--- src/rtl/hypipe_ingress_arb.sv ---
// hypipe_ingress_arb: packet-atomic 2:1 arbiter feeding the HyPipe_Top ingress bus.
// One input is the configuration-packet stream and the other is the data-packet stream.
// Packets are never interleaved on the output, and a fixed idle gap follows each packet.
// Malformed framing and over-length packets are cut off and counted as errors.
// Optional macro HYPIPE_ARB_CFG_PRIO_EN gives CFG strict priority in IDLE instead of round-robin.
//
// state    | meaning
// ---------+-----------------------------------------------------------
// IDLE     | no packet open; arbitrate between ports with valid flits
// XFER_CFG | forwarding a config packet, head already sent
// XFER_PKT | forwarding a data packet, head already sent
// DROP     | swallowing flits of drop_pkt's port up to and including a tail
// GAP      | forced idle cycles on o_data_valid before the next packet
module hypipe_ingress_arb #(
    parameter int GAP_CYC   = 1,
    parameter int MAX_FLITS = 64,
    parameter int CNT_W     = 16
) (
    input  logic             i_clk,
    input  logic             i_rst,
    input  logic             i_cfg_valid,
    input  logic [133:0]     i_cfg_data,
    output logic             o_cfg_ready,
    input  logic             i_pkt_valid,
    input  logic [133:0]     i_pkt_data,
    output logic             o_pkt_ready,
    output logic             o_data_valid,
    output logic [133:0]     o_data,
    output logic             o_busy,
    output logic [CNT_W-1:0] o_cnt_cfg,
    output logic [CNT_W-1:0] o_cnt_pkt,
    output logic [CNT_W-1:0] o_cnt_err
);

    typedef enum logic [2:0] {IDLE, XFER_CFG, XFER_PKT, DROP, GAP} state_t;

    localparam logic [7:0]  MAX_F    = 8'(MAX_FLITS);
    localparam logic [15:0] GAP_LOAD = (GAP_CYC > 0) ? 16'(GAP_CYC - 1) : 16'd0;
    localparam state_t      END_ST   = (GAP_CYC > 0) ? GAP : IDLE;

    state_t       state;
    logic         last_grant_pkt;
    logic         drop_pkt;
    logic [7:0]   flit_cnt;
    logic [15:0]  gap_cnt;

    logic         win_pkt;
    logic         sel_pkt;
    logic         sel_valid;
    logic [133:0] sel_data;
    logic [133:0] tail_flit;
    logic         take_en;
    logic         fire;
    logic         is_head;
    logic         is_tail;
    logic [7:0]   cnt_next;

    function automatic logic [CNT_W-1:0] sat_inc(input logic [CNT_W-1:0] v);
        return (&v) ? v : v + {{(CNT_W-1){1'b0}}, 1'b1};
    endfunction

    // Port selection, readies and decode of the flit currently offered by the selected port
    always_comb begin
`ifdef HYPIPE_ARB_CFG_PRIO_EN
        win_pkt = !i_cfg_valid;
`else
        win_pkt = !i_cfg_valid || (i_pkt_valid && !last_grant_pkt);
`endif
        case (state)
            IDLE:     sel_pkt = win_pkt;
            XFER_PKT: sel_pkt = 1'b1;
            DROP:     sel_pkt = drop_pkt;
            default:  sel_pkt = 1'b0;
        endcase
        take_en   = (state == XFER_CFG) || (state == XFER_PKT) || (state == DROP) ||
                    ((state == IDLE) && (i_cfg_valid || i_pkt_valid));
        sel_valid = sel_pkt ? i_pkt_valid : i_cfg_valid;
        sel_data  = sel_pkt ? i_pkt_data : i_cfg_data;
        fire      = take_en && sel_valid;
        is_head   = (sel_data[133:132] == 2'b01);
        is_tail   = (sel_data[133:132] == 2'b10);
        tail_flit = {2'b10, sel_data[131:0]};
        cnt_next  = flit_cnt + 8'd1;
    end

    assign o_cfg_ready = take_en && !sel_pkt;
    assign o_pkt_ready = take_en && sel_pkt;
    assign o_busy      = (state != IDLE);

    // Packet FSM with registered output flit and saturating statistics
    always_ff @(posedge i_clk) begin
        if (i_rst) begin
            state          <= IDLE;
            last_grant_pkt <= 1'b1;
            drop_pkt       <= 1'b0;
            flit_cnt       <= 8'd0;
            gap_cnt        <= 16'd0;
            o_data_valid   <= 1'b0;
            o_data         <= '0;
            o_cnt_cfg      <= '0;
            o_cnt_pkt      <= '0;
            o_cnt_err      <= '0;
        end else begin
            o_data_valid <= 1'b0;
            case (state)
                IDLE: begin
                    if (fire) begin
                        last_grant_pkt <= sel_pkt;
                        if (is_head) begin
                            o_data       <= sel_data;
                            o_data_valid <= 1'b1;
                            flit_cnt     <= 8'd1;
                            state        <= sel_pkt ? XFER_PKT : XFER_CFG;
                        end else begin
                            o_cnt_err <= sat_inc(o_cnt_err);
                            if (!is_tail) begin
                                drop_pkt <= sel_pkt;
                                state    <= DROP;
                            end
                        end
                    end
                end
                XFER_CFG, XFER_PKT: begin
                    if (fire) begin
                        flit_cnt     <= cnt_next;
                        o_data_valid <= 1'b1;
                        if (is_tail) begin
                            o_data  <= sel_data;
                            if (state == XFER_PKT) o_cnt_pkt <= sat_inc(o_cnt_pkt);
                            else                   o_cnt_cfg <= sat_inc(o_cnt_cfg);
                            state   <= END_ST;
                            gap_cnt <= GAP_LOAD;
                        end else if (is_head) begin
                            // a new head closes the open packet; its own body is left to IDLE
                            o_data    <= tail_flit;
                            o_cnt_err <= sat_inc(o_cnt_err);
                            state     <= END_ST;
                            gap_cnt   <= GAP_LOAD;
                        end else if (cnt_next == MAX_F) begin
                            o_data    <= tail_flit;
                            o_cnt_err <= sat_inc(o_cnt_err);
                            drop_pkt  <= (state == XFER_PKT);
                            state     <= DROP;
                        end else begin
                            o_data <= sel_data;
                        end
                    end
                end
                DROP: begin
                    if (fire && is_tail) begin
                        state   <= END_ST;
                        gap_cnt <= GAP_LOAD;
                    end
                end
                GAP: begin
                    if (gap_cnt == 16'd0) state <= IDLE;
                    else                  gap_cnt <= gap_cnt - 16'd1;
                end
                default: state <= IDLE;
            endcase
        end
    end

endmodule

--- config.mk ---
export PLATFORM = asap7
export DESIGN_NAME = hypipe_ingress_arb
export DESIGN_NICKNAME = d
export VERILOG_FILES = /design/src/rtl/hypipe_ingress_arb.sv
export SDC_FILE = /design/constraint.sdc
export NUM_CORES = 1
export LEC_CHECK = 0
export ABC_AREA = 1
export BUFFER_PORTS_ARGS = -buffer_cell BUFx2_ASAP7_75t_R
export CELL_PAD_IN_SITES_DETAIL_PLACEMENT = 1
export CELL_PAD_IN_SITES_GLOBAL_PLACEMENT = 2
export CORE_MARGIN = 1.2
export CORE_UTILIZATION = 23
export CORNER = TC
export CTS_CLUSTER_SIZE = 12
export DETAILED_ROUTE_END_ITERATION = 10
export GPL_TIMING_DRIVEN = 0
export HOLD_SLACK_MARGIN = 10.0
export PLACE_DENSITY = 0.71
export SLEW_MARGIN = 20
export SYNTH_ARGS = -nofsm -noshare
export SYNTH_HDL_FRONTEND = slang
export SYNTH_SLANG_ARGS = --single-unit
export TNS_END_PERCENT = 100
--- constraint.sdc ---
# times in ps, capacitances in fF
create_clock -name i_clk -period 530 [get_ports i_clk]
set_input_delay 26.5 -clock i_clk [delete_from_list [all_inputs] [get_ports i_clk]]
set_output_delay 26.5 -clock i_clk [all_outputs]
set_load 1 [all_outputs]
Word-level counts from Yosys, hierarchy flattened
Index checks and enable logic that the tools add are counted.

cells by class
  add/sub/neg operators = 5
  eq/ne operators = 22
  multiplexer cells = 51
  bitwise gates (word level) = 3
  reductions and logical operators = 31

operators with widths
  kind                     count
  $mux W134                7
  $pmux W134 S2            1
  $mux W16                 12
  $add A16 B1 Y16 const B  3
  $pmux W16 S3             1
  $reduce_and A16 Y1       3
  $pmux W16 S2             1
  $mux W3                  9
  $mux W8                  3
  $ne A2 B2 Y1 const B     10
  $logic_not A16 Y1        1
  $pmux W8 S2              1
  $sub A16 B1 Y16 const B  1
  $reduce_and A5 Y1        3
  $pmux W3 S4              1
  $reduce_and A6 Y1        2
  $mux W1                  11
  $ne A3 B3 Y1 const B     3
  $add A8 B1 Y8 const B    1
  $eq A8 B7 Y1 const B     1
  $reduce_and A8 Y1        1
  $eq A3 B2 Y1 const B     2
  $logic_and A1 B1 Y1      6
  $reduce_bool A3 Y1       2
  other kinds (17)         26

word-level totals
  flip-flop bits (word level) = 212
  output and inout bits = 186

Depth between registers and ports, before layout
Gate-level depths: netlist of the first run.

  depth in word-level cells = 10
  mapped depth = 14

Least setup slack after synthesis of the first run
OpenSTA, ideal clock, no wires.

  kind = flip-flop to flip-flop
  from = reg state[0]
  to = reg flit_cnt[0]
  library setup time = 20.4 ps
  arrival time = 371.5 ps
  data required time = 509.6 ps
  setup slack = 138.1 ps
  stages on the path, launching flop included = 14
  period minus slack after synthesis = 391.9 ps
  path through = DFFHQNx1 NOR2x2 NAND2x1 NOR2x2 NOR2x2 NAND2x1 AOI21x1 NAND2x2 NOR2x2 INVx4 BUFx12f BUFx12f NAND2x1 AND3x1

on the way
  longest elaborated chain between the ends = 7
  elaborated cells on any way between the ends = 20

ends and longest elaborated chain
  what                                               RTL line  text
  from (decl)                                        41        state_t state;
  from (signal assigned)                             113       state <= sel_pkt ? XFER_PKT : XFER_CFG;
  branches (longest 7 deep; another with $mux W134)  n/a
  to (signal assigned)                               125       flit_cnt <= cnt_next;
  to (decl)                                          44        logic [7:0] flit_cnt;

Parallel ways; which one is timed is not known.
A chain may end at the register's enable or synchronous reset.

Final worst setup path of the first run
  from = reg state[0]
  to = reg o_data[114]

on the way
  longest elaborated chain between the ends = 8
  elaborated cells on any way between the ends = 27

ends and longest elaborated chain
  what                                              RTL line  text
  $eq A3 B2 Y1, or another cell as far along        69, 75
  $pmux W1 S3                                       69        case (state)
  $mux W134                                         78        sel_data = sel_pkt ? i_pkt_data : i_cfg_data;
  $eq A2 B1 Y1 / $mux W134 (equally long branches)  80, 139
  $mux W134                                         133       end else if (is_head) begin
  $mux W134                                         127       if (is_tail) begin
  $mux W134                                         124       if (fire) begin
  $pmux W134 S2                                     105       case (state)
  to (signal assigned)                              110       o_data <= sel_data;
  to (signal assigned)                              128       o_data <= sel_data;
  to (signal assigned)                              135       o_data <= tail_flit;
  to (decl)                                         28        output logic [133:0] o_data,

Parallel ways exist; a longest one is shown, timed or not. The select of a mux whose other input is x is not followed.

==> flow_summary_export.csv, run 1 <==
group,metric,value,unit
die,fp-row-count,106,
layout,antennaDiodeCount,0,
detailed_routing,drt-initial-drc-count,221,
timing,fmax,2140,MHz
timing,fin_skew,7.75,ps
detailed_routing,drc,0,
timing,setup_viol,0,
layout,fillerInstances,5041,
detailed_routing,dr.pass1.iters,4,
synthesis,synth_warnings,1,
clock_network,cts.clk_slew.worst_paths,13,ps
timing,holdWs,14.6,ps
detailed_routing,ant_nets,0,
clock_network,cts.repair.resized,0,
synthesis,synth_area,191,um2
worst_setup_path,start_kind,"register",
detailed_routing,wl_m2,2650,um
power,clockPowerShare,0.134,
layout,drive_above_1_share,0.469,
timing,setup-tns-final,0,ps
worst_setup_path,cp_cell_sequence,"NAND2x2, INVx2, OAI21x1, NAND2x2, NAND2x1, AOI21x1, NAND2x2, NOR2x2, INVx4, BUFx6f, BUFx4f, OAI21x1, BUFx2, AOI21x1",
timing,tightest_slew,93.7,ps
worst_setup_path,required,603,ps
synthesis,synth_seq_cells,212,
synthesis,yosysMostFrequentCell,"INVx1",
die,initial_core_util,0.232,
worst_setup_path,critical-path-top-delay-family,"simple AND/OR/NAND/NOR gates",
layout,area_growth_syn_to_layout,45.1,%
synthesis,ys_types,31,
grt,grt_pass1_wl,9960,um
clock_network,cts_tree,"built",
clock_network,htree_levels,1,
placement,dp_hpwl,5140,um
detailed_routing,wl,6850,um
synthesis,ys.flop_type,"DFFHQNx1",
hold_path,holdCritPathClass,"input pin to register",
timing,period_needed,468,ps
layout,fin_nets,2842,
die,io_pins,458,
placement,gp_congestion,0.584,
timing,timing.max_slew.rel_slack,0.707,
timing,period_share,0.883,
worst_setup_path,cp_max_fo,10,
clock_network,cts-buffers-inserted,21,
detailed_routing,vias,18026,
synthesis,ys_seq_area_frac,0.324,
detailed_routing,wl_m3,3160,um
grt,grt_util_all_layers,0.0809,
power,vdd_drop_max,3.02,mV
worst_setup_path,worst_path_largest_cell_delay,78,ps
run_status,run_status,"finished clean",
worst_setup_path,cp.buffers_inverters,5,
synthesis,syn_avg_cell_area,0.122,um2
run,max_cap_violations,0,
synthesis,ys_top_cells_by_area,"DFFHQNx1 (32%), AOI21x1 (13%), OAI21x1 (11%)",
timing,final_max_slew_viol_count,0,
power,p_int,1.91,mW
grt,overflow,0,
die,die_area,974,um2
detailed_routing,vias_per_cell,6.36,
worst_setup_path,path_class,"register to register",
synthesis,async_reset_ff_frac,0,
synthesis,synthesis.instances,1561,
die,die_w,31.2,um
placement,placedCellCount,2284,
power,p_sw,1.41,mW
clock_network,cts.sinks,212,
grt,grt_max_degree,13,
synthesis,synthTopCellsByCount,"INVx1 (224), AOI21x1 (212), DFFHQNx1 (212), AO21x1 (173), OAI21x1 (172)",
die,die_height,31.2,um
synthesis,synth_top_area_share,0.324,
power,swShare,0.425,
timing,rsz0062_at_grt,"no",
power,leakagePower,250,nW
power,power.total,3.33,mW
clock_network,root_buffer,"BUFx8",
clock_network,clock_path_buffers,3,
power,comb_power_share,0.610,
layout,fin_cells,2836,
placement,port-buffer-count,457,
detailed_routing,drt-wirelength-per-cell,2.42,um
synthesis,synth_largest_area_cell,"DFFHQNx1",
detailed_routing,dr_wl_m4,710,um
timing,hold_violations,0,
power,power_density,12000,nW/um2
worst_setup_path,end_kind,"register",
worst_setup_path,slowest_stage,"DFFHQNx1",
synthesis,syn_nets,1833,
worst_setup_path,worstPathArrival,541,ps
worst_setup_path,cpMostUsedCell,"NAND2x2",
power,p_seq_frac,0.256,
die,core-area,822,um2
clock_network,clkLatencyLatePin,91,ps
grt,grt_pass1_vias,17734,
## timing repair
| action | CTS | global route |
|---|---|---|
| setup buffers | 0 | 0 |
| hold buffers | 463 | 66 |
| setup endpoints to repair | 0 | 0 |
| hold endpoints to repair | 141 | 24 |
## worst reg2reg max path, stage delays in order, from the launching register on
cell,delay (ps)
DFFHQNx1,78
NAND2x2,36
INVx2,13
OAI21x1,14
NAND2x2,32
NAND2x1,29
AOI21x1,38
NAND2x2,37
NOR2x2,35
INVx4,19
BUFx6f,26
BUFx4f,39
OAI21x1,17
BUFx2,24
AOI21x1,11
## cells in the final DEF (no fill, tap or decap), types with 11 or more instances in the layout
cell type,Yosys,final
NOR2x1,68,68
BUFx4f,12,12
INVx1,224,224
AO21x1,173,173
XOR2x2,31,31
OAI21x1,172,172
BUFx16f,0,18
NAND3x1,46,46
BUFx2,63,1049
AND2x2,18,18
OA21x2,13,13
DFFHQNx1,212,212
NAND2x1,87,87
BUFx3,11,11
AND3x1,145,145
BUFx12f,11,11
AOI21x1,212,212
## metrics by stage
step | utilization | area (um2) | setup slack, ps
floorplan | - | 191 | 138
global placement | 0.282 | 232 | 76.9
detailed placement | 0.282 | 232 | 72.5
CTS | 0.331 | 272 | 62.2
global route | 0.337 | 277 | 39.0
finish | 0.337 | 277 | 62.2
## power groups by stage
stage,registers (mW),logic (mW),clock network [mW]
after floorplan,0.852,1.35,0
after global placement,0.863,1.76,0
after detailed placement,0.867,1.76,0
after CTS,0.852,2.01,0.459
after global routing,0.860,2.14,0.476
final,0.851,2.03,0.447
## worst paths after layout
path / from / to / slack (ps) / cells past startpoint
setup / recovery: state[0] / o_data[114] / 62 / 14
hold / removal: i_cfg_data[98] / o_data[98] / 15 / 6
setup reg to reg: state[0] / o_data[114] / 62 / 14
hold reg to reg: o_data[62] / o_data[62] / 52 / 1
## cell type report
| class | count | area [um2] | share of cell area |
|---|---|---|---|
| Clock inverter | 2 | 0.219 | 0.000789 |
| Buffer | 112 | 11.8 | 0.0424 |
| Tap cell | 266 | 7.76 | 0.0280 |
| Clock buffer | 21 | 6.30 | 0.0227 |
| Inverter | 229 | 10.1 | 0.0365 |
| Sequential cell | 212 | 61.8 | 0.223 |
| Multi-Input combinational cell | 1008 | 107 | 0.387 |
| Timing Repair Buffer | 986 | 71.9 | 0.259 |
## flip-flops by register name, summed over array words and instances (netlist names), 3 cells and up
name / count
o_data: 134
o_cnt_cfg: 16
state: 3
flit_cnt: 8
o_cnt_pkt: 16
gap_cnt: 16
o_cnt_err: 16
## routing by layer
layer	share of wire	vias up	global-route usage
M7	0	-	0
M6	0	0	0
M5	0.047	0	0.0230
M4	0.10	272	0.0288
M3	0.46	996	0.162
M2	0.39	9603	0.180
M1	-	7155	-
## cell families after synthesis
| group | after synthesis | synth area share |
|---|---|---|
| AOI/OAI and AO/OA | 575 | 0.325 |
| and+or+nand+nor | 401 | 0.210 |
| buffers and inverters | 341 | 0.115 |
| DFF | 212 | 0.324 |
| xor gates and xnor gates | 32 | 0.0269 |
(Power assumes the default switching activity.)
==> run 2: changes to the inputs <==
PLACE_DENSITY = 0.74   (was 0.71)
SLEW_MARGIN = unset   (was 20)
clock period = 430 ps   (was 530 ps; I/O delays follow)
==> run 2 against run 1 <==
  * Clock skew increased by 0.96 ps
  * Critical path type unchanged
  * Die area is the same
  * Power up 23%
  * Core utilization rose by 0.24 points
  * Non-clock buffer count rose by 19
  * Worst hold slack got worse by 1.3 ps
  * Setup slack got worse by 43 ps
  * Final cell count up 0.67%
  * Sequential power increased by 23%
==> flow_summary_export.csv, run 2 (synthesized netlist as in run 1, its figures left out) <==
group,metric,value,unit
run_status,run_status,"finished clean",
power,clockPowerShare,0.134,
die,initial_core_util,0.232,
placement,placedCellCount,2284,
hold_path,holdCritPathClass,"input pin to register",
power,leakagePower,253,nW
grt,grt_util_all_layers,0.0828,
layout,final_cell_area,279,um2
placement,port-buffer-count,457,
grt,grt_pass1_wl,10200,um
clock_network,root_buffer,"BUFx8",
clock_network,cts.clk_slew.worst_paths,13,ps
worst_setup_path,start_kind,"register",
detailed_routing,vias_per_cell,6.41,
layout,top_register,"o_data",
power,swShare,0.428,
clock_network,clkLatencyLatePin,92,ps
timing,tightest_slew,85.6,ps
timing,setup_viol,0,
layout,area_growth_syn_to_layout,46.2,%
die,fp-row-count,106,
clock_network,cts_tree,"built",
grt,grt_max_degree,13,
placement,dp_hpwl,5140,um
power,p_seq_frac,0.257,
timing,timing.max_slew.rel_slack,0.732,
layout,fin_cells,2855,
placement,dpl_cell_area,232,um2
timing,period_share,0.956,
layout,mostFrequentLayoutCells,"BUFx2 (1056), INVx1 (223), AOI21x1 (212)",
detailed_routing,drc,0,
timing,period_needed,411,ps
grt,overflow,0,
grt,grt_pass1_vias,17992,
power,vdd_drop_max,3.77,mV
clock_network,cts-buffers-inserted,21,
worst_setup_path,worstPathArrival,486,ps
power,comb_power_share,0.609,
worst_setup_path,path_class,"register to register",
worst_setup_path,end_kind,"register",
detailed_routing,drt-wirelength-per-cell,2.52,um
timing,rsz0062_at_grt,"no",
layout,final_util,0.339,
layout,fin_nets,2861,
power,power_density,14600,nW/um2
die,io_pins,458,
clock_network,clock_path_buffers,3,
layout,final_common_cell,"BUFx2",
detailed_routing,drt-initial-drc-count,310,
timing,fmax,2430,MHz
power,p_int,2.34,mW
die,die_w,31.2,um
timing,final_max_slew_viol_count,0,
detailed_routing,dr.pass1.iters,4,
clock_network,htree_levels,1,
detailed_routing,wl,7200,um
worst_setup_path,required,505,ps
layout,antennaDiodeCount,0,
detailed_routing,vias,18293,
run,max_cap_violations,0,
power,p_sw,1.75,mW
detailed_routing,ant_nets,0,
die,die_area,974,um2
die,die_height,31.2,um
layout,fillerInstances,5071,
worst_setup_path,cp_max_fo,10,
timing,holdWs,13.4,ps
clock_network,cts.sinks,212,
timing,fin_skew,8.72,ps
layout,drive_above_1_share,0.475,
placement,gp_congestion,0.590,
power,power.total,4.09,mW
die,core-area,822,um2
timing,hold_violations,0,
layout,largest_reg_flops,134,
run 2: repair_timing:
item,in CTS,in global routing
gates resized for setup,3,6
endpoints found under the setup margin,171,160
setup buffers,5,6
pin swaps,4,4
hold endpoints to repair,141,74
hold buffers,463,74
run 2: worst max-delay path: stages (launching register included):
cell      delay, ps
DFFHQNx2         75
NAND2x2          28
INVx2            12
OAI21x1          14
NAND2x2          29
NAND2x1          27
AOI21x1          33
NAND2x2          32
NOR2x1           24
NAND2x1          39
BUFx3            46
OAI21x1          16
AOI21x1          13
run 2: layout make-up:
type	count	area (um2)	area share
clock buffer	21	6.30	0.0226
sequential	212	61.8	0.222
buffer	112	11.8	0.0424
clock inverter	2	0.219	0.000784
multi-input combinational	1008	107	0.385
tap	266	7.76	0.0278
inverter	229	10.1	0.0363
timing repair buffer	1005	73.5	0.263
run 2: power groups by stage:
stage          combinational, mW  clock, mW  sequential, mW
2_1_floorplan               1.67          0            1.05
4_1_cts                     2.46      0.563            1.05
3_3_place_gp                2.16          0            1.06
3_5_place_dp                2.17          0            1.07
6_report                    2.49      0.547            1.05
5_1_grt                     2.62      0.583            1.06
run 2: through the flow:
stage | worst slack [ps] | TNS, ps
after floorplan | 38.1 | 0
after global placement | -26.9 | -1694
after detailed placement | -32.8 | -3003
after CTS | -2.35 | -4.57
after global routing | 0.00722 | 0
final | 18.8 | 0
run 2: final timing paths:
check,startpoint,end,slack (ps),cells past startpoint
hold reg to reg,o_data[7],o_data[7],53,1
hold / removal,i_cfg_data[0],o_data[0],13,6
setup / recovery,state[2],o_cnt_err[12],19,12
setup reg to reg,state[2],o_cnt_err[12],19,12
run 2: metal layers:
metal / global-route usage / wire (um) / vias to the layer above / share of wire
M7: 0.000400 / 4 / - / 0.00056
M6: 0.0000637 / 0 / 2 / 0
M5: 0.0218 / 331 / 2 / 0.046
M4: 0.0317 / 715 / 282 / 0.099
M3: 0.168 / 3420 / 959 / 0.48
M2: 0.181 / 2730 / 9856 / 0.38
M1: - / - / 7192 / -
==> run 3: changes to the inputs <==
PLACE_DENSITY = unset   (was 0.74)
PLACE_DENSITY_LB_ADDON = 0.1   (was unset)
==> run 3 against run 2 <==
  * Sequential share of layout area decreased by 0.15 points
  * Setup slack improved by 6.1 ps
  * Register-to-register slack better by 6 ps
  * Routed wire length fell by 4.1%
==> flow_summary_export.csv, run 3 (synthesized netlist as in run 1, its figures left out) <==
group,metric,value,unit
run_status,run_status,"finished clean",
grt,grt_pass1_wl,9930,um
hold_path,hp-start,"i_cfg_valid",
clock_network,clock_path_buffers,3,
layout,multi_input_area,108,um2
timing,timing.max_slew.rel_slack,0.734,
worst_setup_path,worstPathArrival,480,ps
power,power_density,14600,nW/um2
run,max_cap_violations,0,
grt,grt_pass1_vias,17636,
die,die_w,31.2,um
timing,period_share,0.942,
die,core-area,822,um2
worst_setup_path,critPathCapture,"o_cnt_cfg[13]",
placement,preCtsSetupSlack,-26.1,ps
layout,final_common_cell,"BUFx2",
layout,largest_reg_flops,134,
detailed_routing,ant_nets,0,
layout,regArea,61.8,um2
die,die_area,974,um2
worst_setup_path,r2r_start,"state[0]",
detailed_routing,drt-wirelength-per-cell,2.40,um
detailed_routing,drt-initial-drc-count,184,
layout,mostFrequentLayoutCells,"BUFx2 (1062), INVx1 (223), AOI21x1 (212)",
layout,fin_nets,2880,
detailed_routing,vias_per_cell,6.23,
worst_setup_path,end_kind,"register",
timing,rsz0062_at_grt,"no",
layout,area_growth_syn_to_layout,47.1,%
worst_setup_path,crit_start,"state[0]",
clock_network,htree_levels,1,
die,initial_core_util,0.232,
worst_setup_path,r2r.worst_path.cells,12,
placement,dp_hpwl,5230,um
grt,overflow,0,
detailed_routing,vias,17893,
layout,antennaDiodeCount,0,
power,power.total,4.11,mW
timing,fmax,2470,MHz
grt,grt_util_all_layers,0.0811,
power,vdd_drop_max,3.84,mV
layout,final_util,0.342,
timing,period_needed,405,ps
die,fp-row-count,106,
grt,grt_max_degree,13,
worst_setup_path,r2r_end,"o_cnt_cfg[13]",
worst_setup_path,start_kind,"register",
timing,tightest_slew,85.1,ps
timing,fin_skew,8.55,ps
hold_path,holdCritPathClass,"input pin to register",
layout,fillerInstances,5181,
timing,hold_violations,0,
timing,setup_viol,0,
detailed_routing,dr.pass1.iters,4,
clock_network,cts_tree,"built",
clock_network,clkLatencyLatePin,92,ps
timing,final_max_slew_viol_count,0,
layout,top_register,"o_data",
layout,drive_above_1_share,0.479,
worst_setup_path,required,505,ps
clock_network,cts.sinks,212,
detailed_routing,drc,0,
worst_setup_path,path_class,"register to register",
timing,setup_slack,24.9,ps
die,io_pins,458,
clock_network,cts.clk_slew.worst_paths,13,ps
clock_network,cts-buffers-inserted,21,
timing,holdWs,15.0,ps
worst_setup_path,cp_max_fo,10,
die,die_height,31.2,um
detailed_routing,wl,6900,um
placement,port-buffer-count,457,
power,leakagePower,255,nW
clock_network,root_buffer,"BUFx8",
worst_setup_path,r2r_slack,25,ps
placement,gp_congestion,0.578,
-- run 3: cell count changes in the layout (fill, tap and decap cells not counted), sizes merged --
cell	before	now
BUF	1138	1157
-- run 3: cell type report --
class,instances,area share
multi-input combinational,1008,0.383
timing repair buffer,1024,0.268
sequential,212,0.220
buffer,112,0.0424
inverter,229,0.0361
tap,266,0.0276
clock inverter,2,0.000778
clock buffer,21,0.0224
-- run 3: through the flow --
step,TNS (ps),instances,cell area (um2)
after floorplan,0,1561,191
after global placement,-2142,2284,232
after detailed placement,-2518,2284,232
after CTS,0,2775,273
after global routing,0,2874,281
final,0,2874,281
-- run 3: timing repair --
item / in CTS / in global routing
hold buffers: 463 / 81
gates resized for setup: 7 / 7
pin swaps: 2 / 8
endpoints found under the hold margin: 149 / 81
setup endpoints to repair: 172 / 151
setup buffers: 5 / 18
-- run 3: per-layer routing --
layer  track usage  routed length, um  up-vias
M7               0                  3        -
M6               0                  0        4
M5          0.0258                383        4
M4          0.0289                571      315
M3           0.162               3170      858
M2           0.179               2770     9482
M1               -                  -     7230
-- run 3: worst max-delay path, stage by stage, from the launching register on --
cell and delay (ps):
DFFHQNx2 72, BUFx3 30, AND2x2 34, AO21x1 38
AOI21x1 35, BUFx6f 27, NAND2x1 10, NOR2x1 22
NAND2x2 24, INVx2 30, BUFx6f 32, NAND2x1 13
AOI21x1 13
-- run 3: power breakdown --
group / total (mW) / switching [mW] / leakage (nW) / internal [mW]
Sequential: 1.05 / 0.129 / 47.1 / 0.916
Combinational: 2.52 / 1.37 / 198 / 1.15
Clock: 0.550 / 0.238 / 10.2 / 0.312
Total: 4.11 / 1.73 / 255 / 2.38
-- run 3: how the worst min path moves through the flow --
stage,end,cells after the start
2_1_floorplan,o_data[0],3
3_3_place_gp,o_data[129],1
5_1_grt,last_grant_pkt,7
3_5_place_dp,o_data[45],1
6_report,last_grant_pkt,7
4_1_cts,o_data[57],6
